<file path="config.mk">
export PLATFORM = ihp-sg13g2
export DESIGN_NAME = rr_arbiter
export DESIGN_NICKNAME = d
export VERILOG_FILES = /design/src/rtl/rr_arbiter.sv
export SDC_FILE = /design/constraint.sdc
export NUM_CORES = 1
export LEC_CHECK = 0
export ABC_AREA = 1
export BUFFER_PORTS_ARGS = -buffer_cell sg13g2_buf_2
export CAP_MARGIN = 20
export CORE_AREA = 20 20 145 135
export DETAILED_ROUTE_END_ITERATION = 16
export DIE_AREA = 0 0 165 155
export PLACE_DENSITY = 0.55
export SLEW_MARGIN = 0
export SYNTH_ARGS = -nofsm -noshare
export SYNTH_HDL_FRONTEND = slang
export SYNTH_SLANG_ARGS = --single-unit
</file>
<file path="constraint.sdc">
create_clock -name clk -period 5.12 [get_ports clk]
set_input_delay 0.512 -clock clk [delete_from_list [all_inputs] [get_ports clk]]
set_output_delay 0.512 -clock clk [all_outputs]
set_load 0.05 [all_outputs]
</file>
<file path="src/rtl/rr_arbiter.sv">
// Round-robin arbiter with a two-state IDLE/GRANT FSM.
// A grant is issued only from IDLE, lasts until the grantee signals done,
// drops its request, or has held the resource for HOLD_MAX cycles.
// Scanning resumes just after the last grantee, so every requester is
// eventually served.
module rr_arbiter #(
    parameter int N        = 16,
    parameter int HOLD_MAX = 8
) (
    input  logic         clk,
    input  logic         rst,
    input  logic         en,
    input  logic [N-1:0] req,
    input  logic         done,
    output logic [N-1:0] gnt,
    output logic [3:0]   gnt_id,
    output logic         gnt_valid,
    output logic         timeout,
    output logic         idle_flag
);

    typedef enum logic {
        IDLE  = 1'b0,
        GRANT = 1'b1
    } state_t;

    state_t     state;
    logic [3:0] ptr;
    logic [3:0] hold_cnt;

    logic       hi_found;
    logic [3:0] hi_id;
    logic       lo_found;
    logic [3:0] lo_id;
    logic       sel_found;
    logic [3:0] sel_id;

    logic       cur_req;
    logic       hold_hit;
    logic       release_now;

    // Round-robin pick: lowest set bit above ptr, else lowest set bit at or below ptr
    always_comb begin
        hi_found = 1'b0;
        hi_id    = 4'd0;
        lo_found = 1'b0;
        lo_id    = 4'd0;
        for (int i = N - 1; i >= 0; i--) begin
            if (req[i]) begin
                if (i > int'(ptr)) begin
                    hi_found = 1'b1;
                    hi_id    = 4'(i);
                end else begin
                    lo_found = 1'b1;
                    lo_id    = 4'(i);
                end
            end
        end
        sel_found = hi_found | lo_found;
        sel_id    = hi_found ? hi_id : lo_id;
    end

    // gnt is one-hot on the grantee, so masking req with it tests req[gnt_id]
    assign cur_req     = |(req & gnt);
    assign hold_hit    = (hold_cnt == 4'(HOLD_MAX));
    assign release_now = done | ~cur_req | hold_hit;

    assign idle_flag = (state == IDLE) && (req == '0);

    // FSM, grant registers, pointer and hold counter
    always_ff @(posedge clk) begin
        if (rst) begin
            state     <= IDLE;
            ptr       <= 4'(N - 1);
            hold_cnt  <= 4'd0;
            gnt       <= '0;
            gnt_id    <= 4'd0;
            gnt_valid <= 1'b0;
            timeout   <= 1'b0;
        end else begin
            timeout <= 1'b0;
            case (state)
                IDLE: begin
                    if (en && sel_found) begin
                        state     <= GRANT;
                        gnt       <= {{(N-1){1'b0}}, 1'b1} << sel_id;
                        gnt_id    <= sel_id;
                        gnt_valid <= 1'b1;
                        hold_cnt  <= 4'd1;
                    end
                end
                GRANT: begin
                    if (release_now) begin
                        state     <= IDLE;
                        ptr       <= gnt_id;
                        gnt       <= '0;
                        gnt_id    <= 4'd0;
                        gnt_valid <= 1'b0;
                        hold_cnt  <= 4'd0;
                        // only a pure age-out is flagged; a concurrent normal release wins
                        timeout   <= hold_hit & ~done & cur_req;
                    end else begin
                        hold_cnt  <= hold_cnt + 4'd1;
                    end
                end
                default: begin
                    state <= IDLE;
                end
            endcase
        end
    end

endmodule

</file>
==> reports/qor.yml, run 1 <==
status: "finished, final reports clean"
synthCells: 350
cts_tree: "done"
max_freq_mhz: 422.5
stdcell_count: 435
drc_errors: 0
placed_area_mm2: 0.004707
setup-violations-final: 0
crit_path_start: "ptr[1]"
critical_path.max_fanout: 8
wl_per_cell_um: 22.34
hold_buffers: 0
core_area_mm2: 0.01368
firstDrtPassIters: 4
fin_area_mm2: 0.004843
criticalPathCategory: "flop to output pin"
cp.arrival_ps: 1860
critPathMaxStageDelay_ps: 300
rr_worst_depth: 24
num_vias: 2322
fin_nets: 456
yosysWarnings: 1
grt_max_degree: 9
dieArea_mm2: 0.02558
drtIter0Drc: 102
fin_ws_ps: 2753
dp_hpwl_um: 8271
grt_usage: 0.05523
period_share: 0.4623
cp_slowest_cell: "dfrbpq_1"
syn_area_mm2: 0.004086
insertion_delay_ps: 230
vdd_ir_drop_max_mv: 2.232
place_ws_ps: 2818
crit_end: "idle_flag"
reg2reg_setup_slack_ps: 2930
synthXorXnorAreaFrac: 0.007105
htreeDepth: 3
powerDensity_mw_per_mm2: 161.2
dieWidth_um: 165
cp_cell_sequence: "nand2_2 -> nor2_2 -> nor2_1 -> nor2b_2 -> nor2b_2 -> nand2_2 -> or2_1 -> nor2_2 -> and3_1 -> nand2_1 -> inv_1 -> buf_2"
ys_seq_elements: 31
cts_setup_buffers: 0
r2r-end: "gnt[15]"
antenna_left: 0
seq_area_frac_synth: 0.3717
clock-sinks: 31
path_clk_slew_ps: 40
grt_pass1_vias: 2472
p_leak_nw: 555.9
wl_um: 9717
relSlewSlack: 0.8540
rows: 29
worst_pin_slew_ps: 366.1
placedCellCount: 425
nFillCells: 965
slew_viol_final: 0
tap_cells: 0
area_delta_synth_final_pct: 18.52
syn_area_per_cell_um2: 11.67
drv_cap: 0
drv_fanout: 0
cts_made_buffers: 9
synthFlopType: "dfrbpq_1"
portBuffers: 42
synth_compound_gate_area_share: 0.1030
synth_comb_area_leader: "simple AND/OR/NAND/NOR gates"
die_height_um: 155
yosysUniqueCellTypes: 26
overflow: 0
end_kind: "output pin"
final_core_util: 0.3540
fin_setup_tns_ps: 0
drive_above_1_share: 0.1770
grt_antenna_before_repair: 0
initial_core_util: 0.2987
min_from: "hold_cnt[1]"
io_pins: 43
skew_ps: 3.028
rsz0062_at_grt: "false"
synthMuxAreaShare: 0
r2r-start: "ptr[1]"
required_ps: 4610
hp-class: "flop to flop"
cts_resized: 0
ctsRootBufferMaster: "buf_4"
grt_pass1_wl_um: 15620
period_needed_ps: 2367
crit_path_start_kind: "flop"
clockBufferDepth: 2
hold_violations: 0
antennaDiodeCount: 0
synthSimpleGateAreaFrac: 0.4529
gp_congestion: 0.4702
via_per_inst: 5.338
## synth_stat cells (3+ instances only)
| cell type | count | area [um2] |
|---|---|---|
| a21oi_1 | 30 | 272.2 |
| buf_1 | 5 | 36.29 |
| dfrbpq_1 | 31 | 1519 |
| inv_1 | 37 | 201.4 |
| inv_2 | 3 | 21.77 |
| nand2_1 | 128 | 929.0 |
| nand2_2 | 8 | 87.09 |
| nand2b_1 | 4 | 36.29 |
| nand3_1 | 19 | 172.4 |
| nand4_1 | 7 | 76.20 |
| nor2_1 | 30 | 217.7 |
| nor2_2 | 6 | 65.32 |
| nor2b_2 | 3 | 38.10 |
| nor3_1 | 9 | 81.65 |
| nor3_2 | 4 | 65.32 |
| o21ai_1 | 12 | 108.9 |
## cell type report
cell class,count,area (um2),share of cell area
Clock buffer,9,130.6,0.02698
Clock inverter,1,5.443,0.001124
Inverter,40,223.2,0.04608
Multi-Input combinational cell,273,2301,0.4751
Sequential cell,31,1519,0.3136
Tie cell,31,225.0,0.04646
Timing Repair Buffer,50,439.1,0.09067
## placed cells by master, fill, tap and decap left out, types with 2 or more instances in the layout
master    Yosys  final
inv_1        37     38
a21oi_2       2      2
nand3_1      19     19
nand4_1       7      7
nand2_1     128    128
tiehi         1     31
xnor2_1       2      2
nor2_2        6      6
nor2b_1       2      2
buf_4         0      9
dfrbpq_1     31     31
nor3_2        4      4
nor3_1        9      9
inv_2         3      3
a21oi_1      30     30
buf_1         5      8
nand2_2       8      8
buf_2         0     42
nor2b_2       3      3
nand2b_1      4      4
or2_1         2      2
nor2_1       30     30
o21ai_1      12     12
## state kept, by name, indices dropped and copies added, names as in the netlist
| register | count |
|---|---|
| gnt | 16 |
| timeout | 1 |
| hold_cnt | 4 |
| ptr | 4 |
| gnt_id | 4 |
| state | 1 |
| gnt_valid | 1 |
## metal layers
metal	track usage	up-vias	wire [um]
Metal3	0.08793	49	4307
Metal4	0.0007043	2	250
Metal5	0	-	1
Metal2	0.1373	998	5158
Metal1	-	1273	-
## worst max-delay path, delay by kind of cell, from the launching register on
| kind | cells | cell delay (ps) |
|---|---|---|
| flip-flops | 1 | 300 |
| AND/OR/NAND/NOR | 10 | 1120 |
| buffers and inverters | 2 | 210 |
## logic make-up (layout without fill, tap and decap cells)
| family | Yosys count | count (layout) |
|---|---|---|
| AO/OA/AOI/OAI | 45 | 45 |
| XOR/XNOR | 2 | 2 |
| buffers and inverters | 45 | 100 |
| flip-flops | 31 | 31 |
| other | 1 | 31 |
| AND/OR/NAND/NOR | 226 | 226 |
## report_power, final
group          switching, mW  internal [mW]
logic                  0.189         0.0829
clock network         0.0581         0.0647
registers             0.0216          0.364
## how the worst min path moves through the flow
| stage | slack [ps] | to | cells after the start |
|---|---|---|---|
| after detailed placement | 300 | gnt[13] | 2 |
| after global placement | 300 | gnt[13] | 2 |
| after CTS | 310 | gnt[13] | 2 |
| final | 310 | hold_cnt[1] | 2 |
| after global routing | 330 | hold_cnt[1] | 2 |
| after floorplan | 280 | hold_cnt[1] | 2 |
## metrics by stage
stage	power [mW]	hold slack, ps
after floorplan	0.5772	275.3
after global routing	0.8323	331.3
after CTS	0.7876	311.6
final	0.7807	312.7
after global placement	0.6638	299.9
after detailed placement	0.6637	299.9
Power figures use the tool's default switching activity.
==> inputs of run 2 (changes only) <==
--- a/config.mk
+++ b/config.mk
@@ -11,7 +11,7 @@
 export CORE_AREA = 20 20 145 135
 export DETAILED_ROUTE_END_ITERATION = 16
 export DIE_AREA = 0 0 165 155
-export PLACE_DENSITY = 0.55
+export PLACE_DENSITY = 0.57
 export SLEW_MARGIN = 0
 export SYNTH_ARGS = -nofsm -noshare
 export SYNTH_HDL_FRONTEND = slang
==> constraint.sdc (replaced) <==
create_clock -name clk -period 2.1 [get_ports clk]
set_input_delay 0.21 -clock clk [delete_from_list [all_inputs] [get_ports clk]]
set_output_delay 0.21 -clock clk [all_outputs]
set_load 0.05 [all_outputs]
==> reports/qor.yml, run 2 (synthesized netlist as in run 1, its figures left out) <==
clock-sinks: 31  # unchanged
fin_setup_tns_ps: 0  # unchanged
slew_viol_final: 0  # unchanged
grt_usage: 0.05348  # was 0.05523
placedCellCount: 432  # was 425
use_metal3: 0.08319  # was 0.08793
antennaDiodeCount: 0  # unchanged
p_leak_nw: 552.2  # was 555.9 nW
worst_pin_slew_ps: 289.2  # was 366.1 ps
critPathMostFrequentCell: "nand2_2"
crit_end: "gnt[11]"  # was idle_flag
cts_made_buffers: 9  # unchanged
critPathMaxStageDelay_ps: 240  # was 300 ps
grt_pass1_wl_um: 15190  # was 15620 um
drive_above_1_share: 0.1973  # was 0.1770
r2r-end: "gnt[11]"  # was gnt[15]
io_pins: 43  # unchanged
fin_nets: 467  # was 456
top_usage_layer: "Metal2"  # unchanged
crit_path_start_kind: "flop"  # unchanged
required_ps: 2200  # was 4610 ps
fin_area_mm2: 0.004977  # was 0.004843 mm2
grt_use_metal4: 0.001409  # was 0.0007043
dieArea_mm2: 0.02558  # unchanged
core_area_mm2: 0.01368  # unchanged
criticalPathCategory: "flop to flop"  # was flop to output pin
skew_ps: 3.999  # was 3.028 ps
gp_congestion: 0.4920  # was 0.4702
hold_buffers: 0  # unchanged
final_cell_mix: "127 x nand2_1, 45 x buf_2, 38 x inv_1, 31 x tiehi, 30 x a21oi_1"  # was 128 x nand2_1, 42 x buf_2, 38 x inv_1, 31 x dfrbpq_1, 31 x tiehi
reg2reg_setup_slack_ps: 150  # was 2930 ps
antenna_left: 0  # unchanged
path_clk_slew_ps: 40  # about the same
dp_hpwl_um: 8262  # was 8271 um
largest-register: "gnt"  # unchanged
nFillCells: 948  # was 965
status: "finished, final reports clean"  # unchanged
cts_tree: "done"  # unchanged
wl_per_cell_um: 21.94  # was 22.34 um
rr_worst_depth: 18  # was 24
grtUsagemetal2: 0.1347  # was 0.1373
rsz0062_at_grt: "false"  # unchanged
cp_slowest_cell: "dfrbpq_2"  # was dfrbpq_1
tap_cells: 0  # unchanged
area_delta_synth_final_pct: 21.80  # was 18.52%
insertion_delay_ps: 220  # was 230 ps
ctsRootBufferMaster: "buf_4"  # unchanged
setup-violations-final: 0  # unchanged
die_height_um: 155  # unchanged
hp-class: "primary input to flop"  # was flop to flop
crit_path_start: "ptr[1]"  # unchanged
critical_path.max_fanout: 8  # unchanged
layout_commonest_cell: "nand2_1"  # unchanged
clockBufferDepth: 2  # unchanged
drv_fanout: 0  # unchanged
max_freq_mhz: 512.9
end_kind: "flop"  # was output pin
drc_errors: 0  # unchanged
dieWidth_um: 165  # unchanged
overflow: 0  # unchanged
portBuffers: 42  # unchanged
rows: 29  # unchanged
grt_pass1_vias: 2402  # was 2472
grt_antenna_before_repair: 0  # unchanged
grt_max_degree: 9  # unchanged
hold_violations: 0  # unchanged
period_needed_ps: 1950
cp_cell_sequence: "nand2_2 -> buf_1 -> a21oi_2 -> nand2b_1 -> nand2_2 -> nor2_2 -> nand2_2 -> or2_1 -> nor2_2 -> nand2_2 -> inv_2 -> nand4_1 -> o21ai_1 -> nand2_1 -> nor2_2 -> buf_8 -> nand3_1 -> nand2_1"  # was nand2_2 -> nor2_2 -> nor2_1 -> nor2b_2 -> nor2b_2 -> nand2_2 -> or2_1 -> nor2_2 -> and3_1 -> nand2_1 -> inv_1 -> buf_2
vdd_ir_drop_max_mv: 3.842  # was 2.232 mV
placed_area_mm2: 0.004774  # was 0.004707 mm2
cp.arrival_ps: 2050  # was 1860 ps
drtIter0Drc: 135  # was 102
wl_um: 9785  # was 9717 um
r2r-start: "ptr[1]"  # unchanged
drv_cap: 0  # unchanged
htreeDepth: 3  # unchanged
period_share: 0.9285
largest_reg_flops: 16  # unchanged
relSlewSlack: 0.8847  # was 0.8540
via_per_inst: 5.229  # was 5.338
num_vias: 2332  # was 2322
powerDensity_mw_per_mm2: 391.5  # was 161.2 mW/mm2
stdcell_count: 446  # was 435
firstDrtPassIters: 4  # unchanged
initial_core_util: 0.2987  # unchanged
## run 2: worst min-delay path by stage
| stage | start | end | slack [ps] | cells past startpoint |
|---|---|---|---|---|
| after floorplan | hold_cnt[1] | hold_cnt[1] | 280 | 2 |
| after global placement | gnt[5] | gnt[5] | 290 | 2 |
| after detailed placement | gnt[5] | gnt[5] | 300 | 2 |
| after CTS | rst | state | 160 | 2 |
| after global routing | rst | state | 160 | 2 |
| final | rst | state | 170 | 2 |
## run 2: area by class of cell
cell class                      count  area (um2)  share of cell area
Clock buffer                        9       130.6             0.02625
Clock inverter                      1       5.443            0.001094
Inverter                           40       223.2             0.04484
Multi-Input combinational cell    273        2312              0.4645
Sequential cell                    31        1524              0.3062
Tie cell                           31       225.0             0.04521
Timing Repair Buffer               61       557.0              0.1119
## run 2: critical path, delay by kind of cell, from the launching register on
| kind | cells | cell delay (ps) |
|---|---|---|
| buffers and inverters | 3 | 230 |
| DFF | 1 | 240 |
| AOI/OAI and AO/OA | 2 | 250 |
| and+or+nand+nor | 13 | 1130 |
## run 2: power breakdown
group | switching, mW | total [mW] | internal (mW)
combinational | 0.470 | 0.709 | 0.240
clock | 0.139 | 0.297 | 0.158
sequential | 0.0510 | 0.942 | 0.890
## run 2: through the flow
step / worst slack [ps] / total power, mW / hold WS [ps] / utilization
final: 150.1 / 1.948 / 173.7 / 0.3638
after global routing: 4.983 / 2.072 / 160.8 / 0.3638
after CTS: 53.66 / 1.937 / 159.3 / 0.3589
after detailed placement: 67.46 / 1.632 / 297.7 / 0.3489
after global placement: 61.79 / 1.633 / 292.4 / 0.3489
after floorplan: 406.2 / 1.407 / 275.3 / -
## run 2: per-layer routing
metal,wire (um),vias to the layer above
Metal1,-,1300
Metal2,5424,978
Metal3,4086,52
Metal4,271,2
Metal5,2,-
## run 2: repair_timing
item | CTS | global route
endpoints found under the setup margin | 0 | 26
gates resized for setup | 0 | 9
setup buffers | 0 | 4
==> inputs of run 3 (changes only) <==
--- a/config.mk
+++ b/config.mk
@@ -6,12 +6,12 @@
 export NUM_CORES = 1
 export LEC_CHECK = 0
 export ABC_AREA = 1
-export BUFFER_PORTS_ARGS = -buffer_cell sg13g2_buf_2
 export CAP_MARGIN = 20
 export CORE_AREA = 20 20 145 135
 export DETAILED_ROUTE_END_ITERATION = 16
 export DIE_AREA = 0 0 165 155
-export PLACE_DENSITY = 0.57
+export DONT_BUFFER_PORTS = 1
+export PLACE_DENSITY = 0.53
 export SLEW_MARGIN = 0
 export SYNTH_ARGS = -nofsm -noshare
 export SYNTH_HDL_FRONTEND = slang
==> reports/qor.yml, run 3 (synthesized netlist as in run 1, its figures left out) <==
holdWs_ps: 29.73  # was 173.7 ps
path_clk_slew_ps: 40  # about the same
largest-register: "gnt"  # unchanged
relSlewSlack: 0.8767  # was 0.8847
end_kind: "flop"  # unchanged
area_delta_synth_final_pct: 16.16  # was 21.80%
powerDensity_mw_per_mm2: 409.3  # was 391.5 mW/mm2
grt_pass1_wl_um: 15060  # was 15190 um
largest_reg_flops: 16  # unchanged
antennaDiodeCount: 0  # unchanged
wl_per_cell_um: 24.30  # was 21.94 um
dp_hpwl_um: 8243  # was 8262 um
grt_max_degree: 21  # was 9
drc_errors: 0  # unchanged
max_freq_mhz: 505.5  # was 512.9 MHz
insertion_delay_ps: 230  # was 220 ps
criticalPathCategory: "flop to flop"  # unchanged
clock-sinks: 31  # unchanged
num_vias: 2320  # was 2332
cp.arrival_ps: 2090  # was 2050 ps
ctsRootBufferMaster: "buf_4"  # unchanged
crit_path_start_kind: "flop"  # unchanged
drive_above_1_share: 0.1292  # was 0.1973
dieWidth_um: 165  # unchanged
drv_fanout: 0  # unchanged
cp_cell_sequence: "nand2_2 -> a21oi_2 -> nand2b_2 -> nand2_2 -> nor2_2 -> nand2_2 -> or2_1 -> nor2_2 -> buf_1 -> buf_1 -> and3_1 -> nand2_2 -> nand3_1 -> inv_1 -> nor2_2 -> buf_4 -> nand2_1 -> nand2_1"  # was nand2_2 -> buf_1 -> a21oi_2 -> nand2b_1 -> nand2_2 -> nor2_2 -> nand2_2 -> or2_1 -> nor2_2 -> nand2_2 -> inv_2 -> nand4_1 -> o21ai_1 -> nand2_1 -> nor2_2 -> buf_8 -> nand3_1 -> nand2_1
wl_um: 10160  # was 9785 um
grt_usage: 0.05438  # was 0.05348
nFillCells: 955  # was 948
dieArea_mm2: 0.02558  # unchanged
rows: 29  # unchanged
required_ps: 2210  # was 2200 ps
regArea_mm2: 0.001526  # was 0.001524 mm2
cts_tree: "done"  # unchanged
clockBufferDepth: 2  # unchanged
setup-violations-final: 0  # unchanged
worst_pin_slew_ps: 309.2  # was 289.2 ps
htreeDepth: 3  # unchanged
critPathTopFamily: "simple AND/OR/NAND/NOR gates"  # unchanged
layout_commonest_cell: "nand2_1"  # unchanged
via_per_inst: 5.550  # was 5.229
die_height_um: 155  # unchanged
initial_core_util: 0.2987  # unchanged
critPathMaxStageDelay_ps: 230  # was 240 ps
grt_pass1_vias: 2212  # was 2402
io_pins: 43  # unchanged
hold_violations: 0  # unchanged
grt_antenna_before_repair: 0  # unchanged
final_core_util: 0.3470  # was 0.3638
firstDrtPassIters: 4  # unchanged
p_total_mw: 1.943  # was 1.948 mW
worst-path-buf-inv: 4  # was 3
hp-class: "primary input to flop"  # unchanged
final_cell_mix: "125 x nand2_1, 36 x inv_1, 31 x tiehi, 30 x a21oi_1, 28 x buf_1"  # was 127 x nand2_1, 45 x buf_2, 38 x inv_1, 31 x tiehi, 30 x a21oi_1
p_leak_nw: 565.7  # was 552.2 nW
portBuffers: 0  # was 42
skew_ps: 5.122  # was 3.999 ps
status: "finished, final reports clean"  # unchanged
critical_path.max_fanout: 6  # was 8
drtIter0Drc: 103  # was 135
period_needed_ps: 1978  # was 1950 ps
tap_cells: 0  # unchanged
critPathMostFrequentCell: "nand2_2"  # unchanged
antenna_left: 0  # unchanged
cp_slowest_cell: "dfrbpq_2"  # unchanged
drv_cap: 0  # unchanged
multi_input_area_mm2: 0.002332  # was 0.002312 mm2
fin_nets: 439  # was 467
core_area_mm2: 0.01368  # unchanged
hold_buffers: 0  # unchanged
period_share: 0.9420  # was 0.9285
gp_congestion: 0.4708  # was 0.4920
slew_viol_final: 0  # unchanged
vdd_ir_drop_max_mv: 15.87  # was 3.842 mV
cts_made_buffers: 9  # unchanged
overflow: 0  # unchanged
==> run 3: changes by cell type in the layout (fill, tap and decap cells not counted), sizes merged <==
cell	before	now
buf	70	42
==> run 3: final timing paths <==
| check | end | cells past startpoint | slack [ps] | from |
|---|---|---|---|---|
| max | gnt[6] | 18 | 120 | ptr[1] |
| min | gnt[15] | 1 | 30 | rst |
| min reg2reg | hold_cnt[1] | 2 | 300 | hold_cnt[1] |
| max reg2reg | gnt[6] | 18 | 120 | ptr[1] |
==> run 3: report_power, final <==
group	internal (mW)	switching (mW)	total, mW
clock network	0.158	0.146	0.304
registers	0.891	0.115	1.01
logic	0.235	0.397	0.632
==> run 3: area by class of cell <==
| cell class | instances | area share |
|---|---|---|
| clock buffer | 9 | 0.02752 |
| clock inverter | 1 | 0.001147 |
| inverter | 40 | 0.04855 |
| multi-input combinational | 273 | 0.4912 |
| sequential | 31 | 0.3215 |
| tie | 31 | 0.04740 |
| timing repair buffer | 33 | 0.06269 |
==> run 3: worst reg2reg max path, stage by stage, from the launching register on <==
cell and delay [ps]:
dfrbpq_2 230, nand2_2 130, a21oi_2 100, nand2b_2 110, nand2_2 70, nor2_2 80
nand2_2 70, or2_1 110, nor2_2 100, buf_1 100, buf_1 90, and3_1 120
nand2_2 90, nand3_1 80, inv_1 50, nor2_2 100, buf_4 140, nand2_1 60
nand2_1 40
==> run 3: repair_timing <==
action | in CTS | in global routing
hold endpoints to repair | 0 | 0
setup endpoints to repair | 0 | 21
setup buffers | 0 | 17
gates resized for setup | 0 | 19
==> run 3: routing by layer <==
| metal | vias to the layer above | routed length, um | track usage |
|---|---|---|---|
| Metal1 | 1246 | - | - |
| Metal2 | 1020 | 5596 | 0.1377 |
| Metal3 | 54 | 4282 | 0.08417 |
| Metal4 | 0 | 279 | 0.001233 |
| Metal5 | - | 0 | 0 |
==> run 3: through the flow <==
stage               setup slack, ps  cell area, um2  cells  setup TNS [ps]
CTS                           8.695            4534    401               0
floorplan                     406.2            4304    380               0
global route                 -27.25            4746    418          -148.5
detailed placement            32.79            4398    391               0
global placement              3.078            4398    391               0
finish                        121.9            4746    418               0
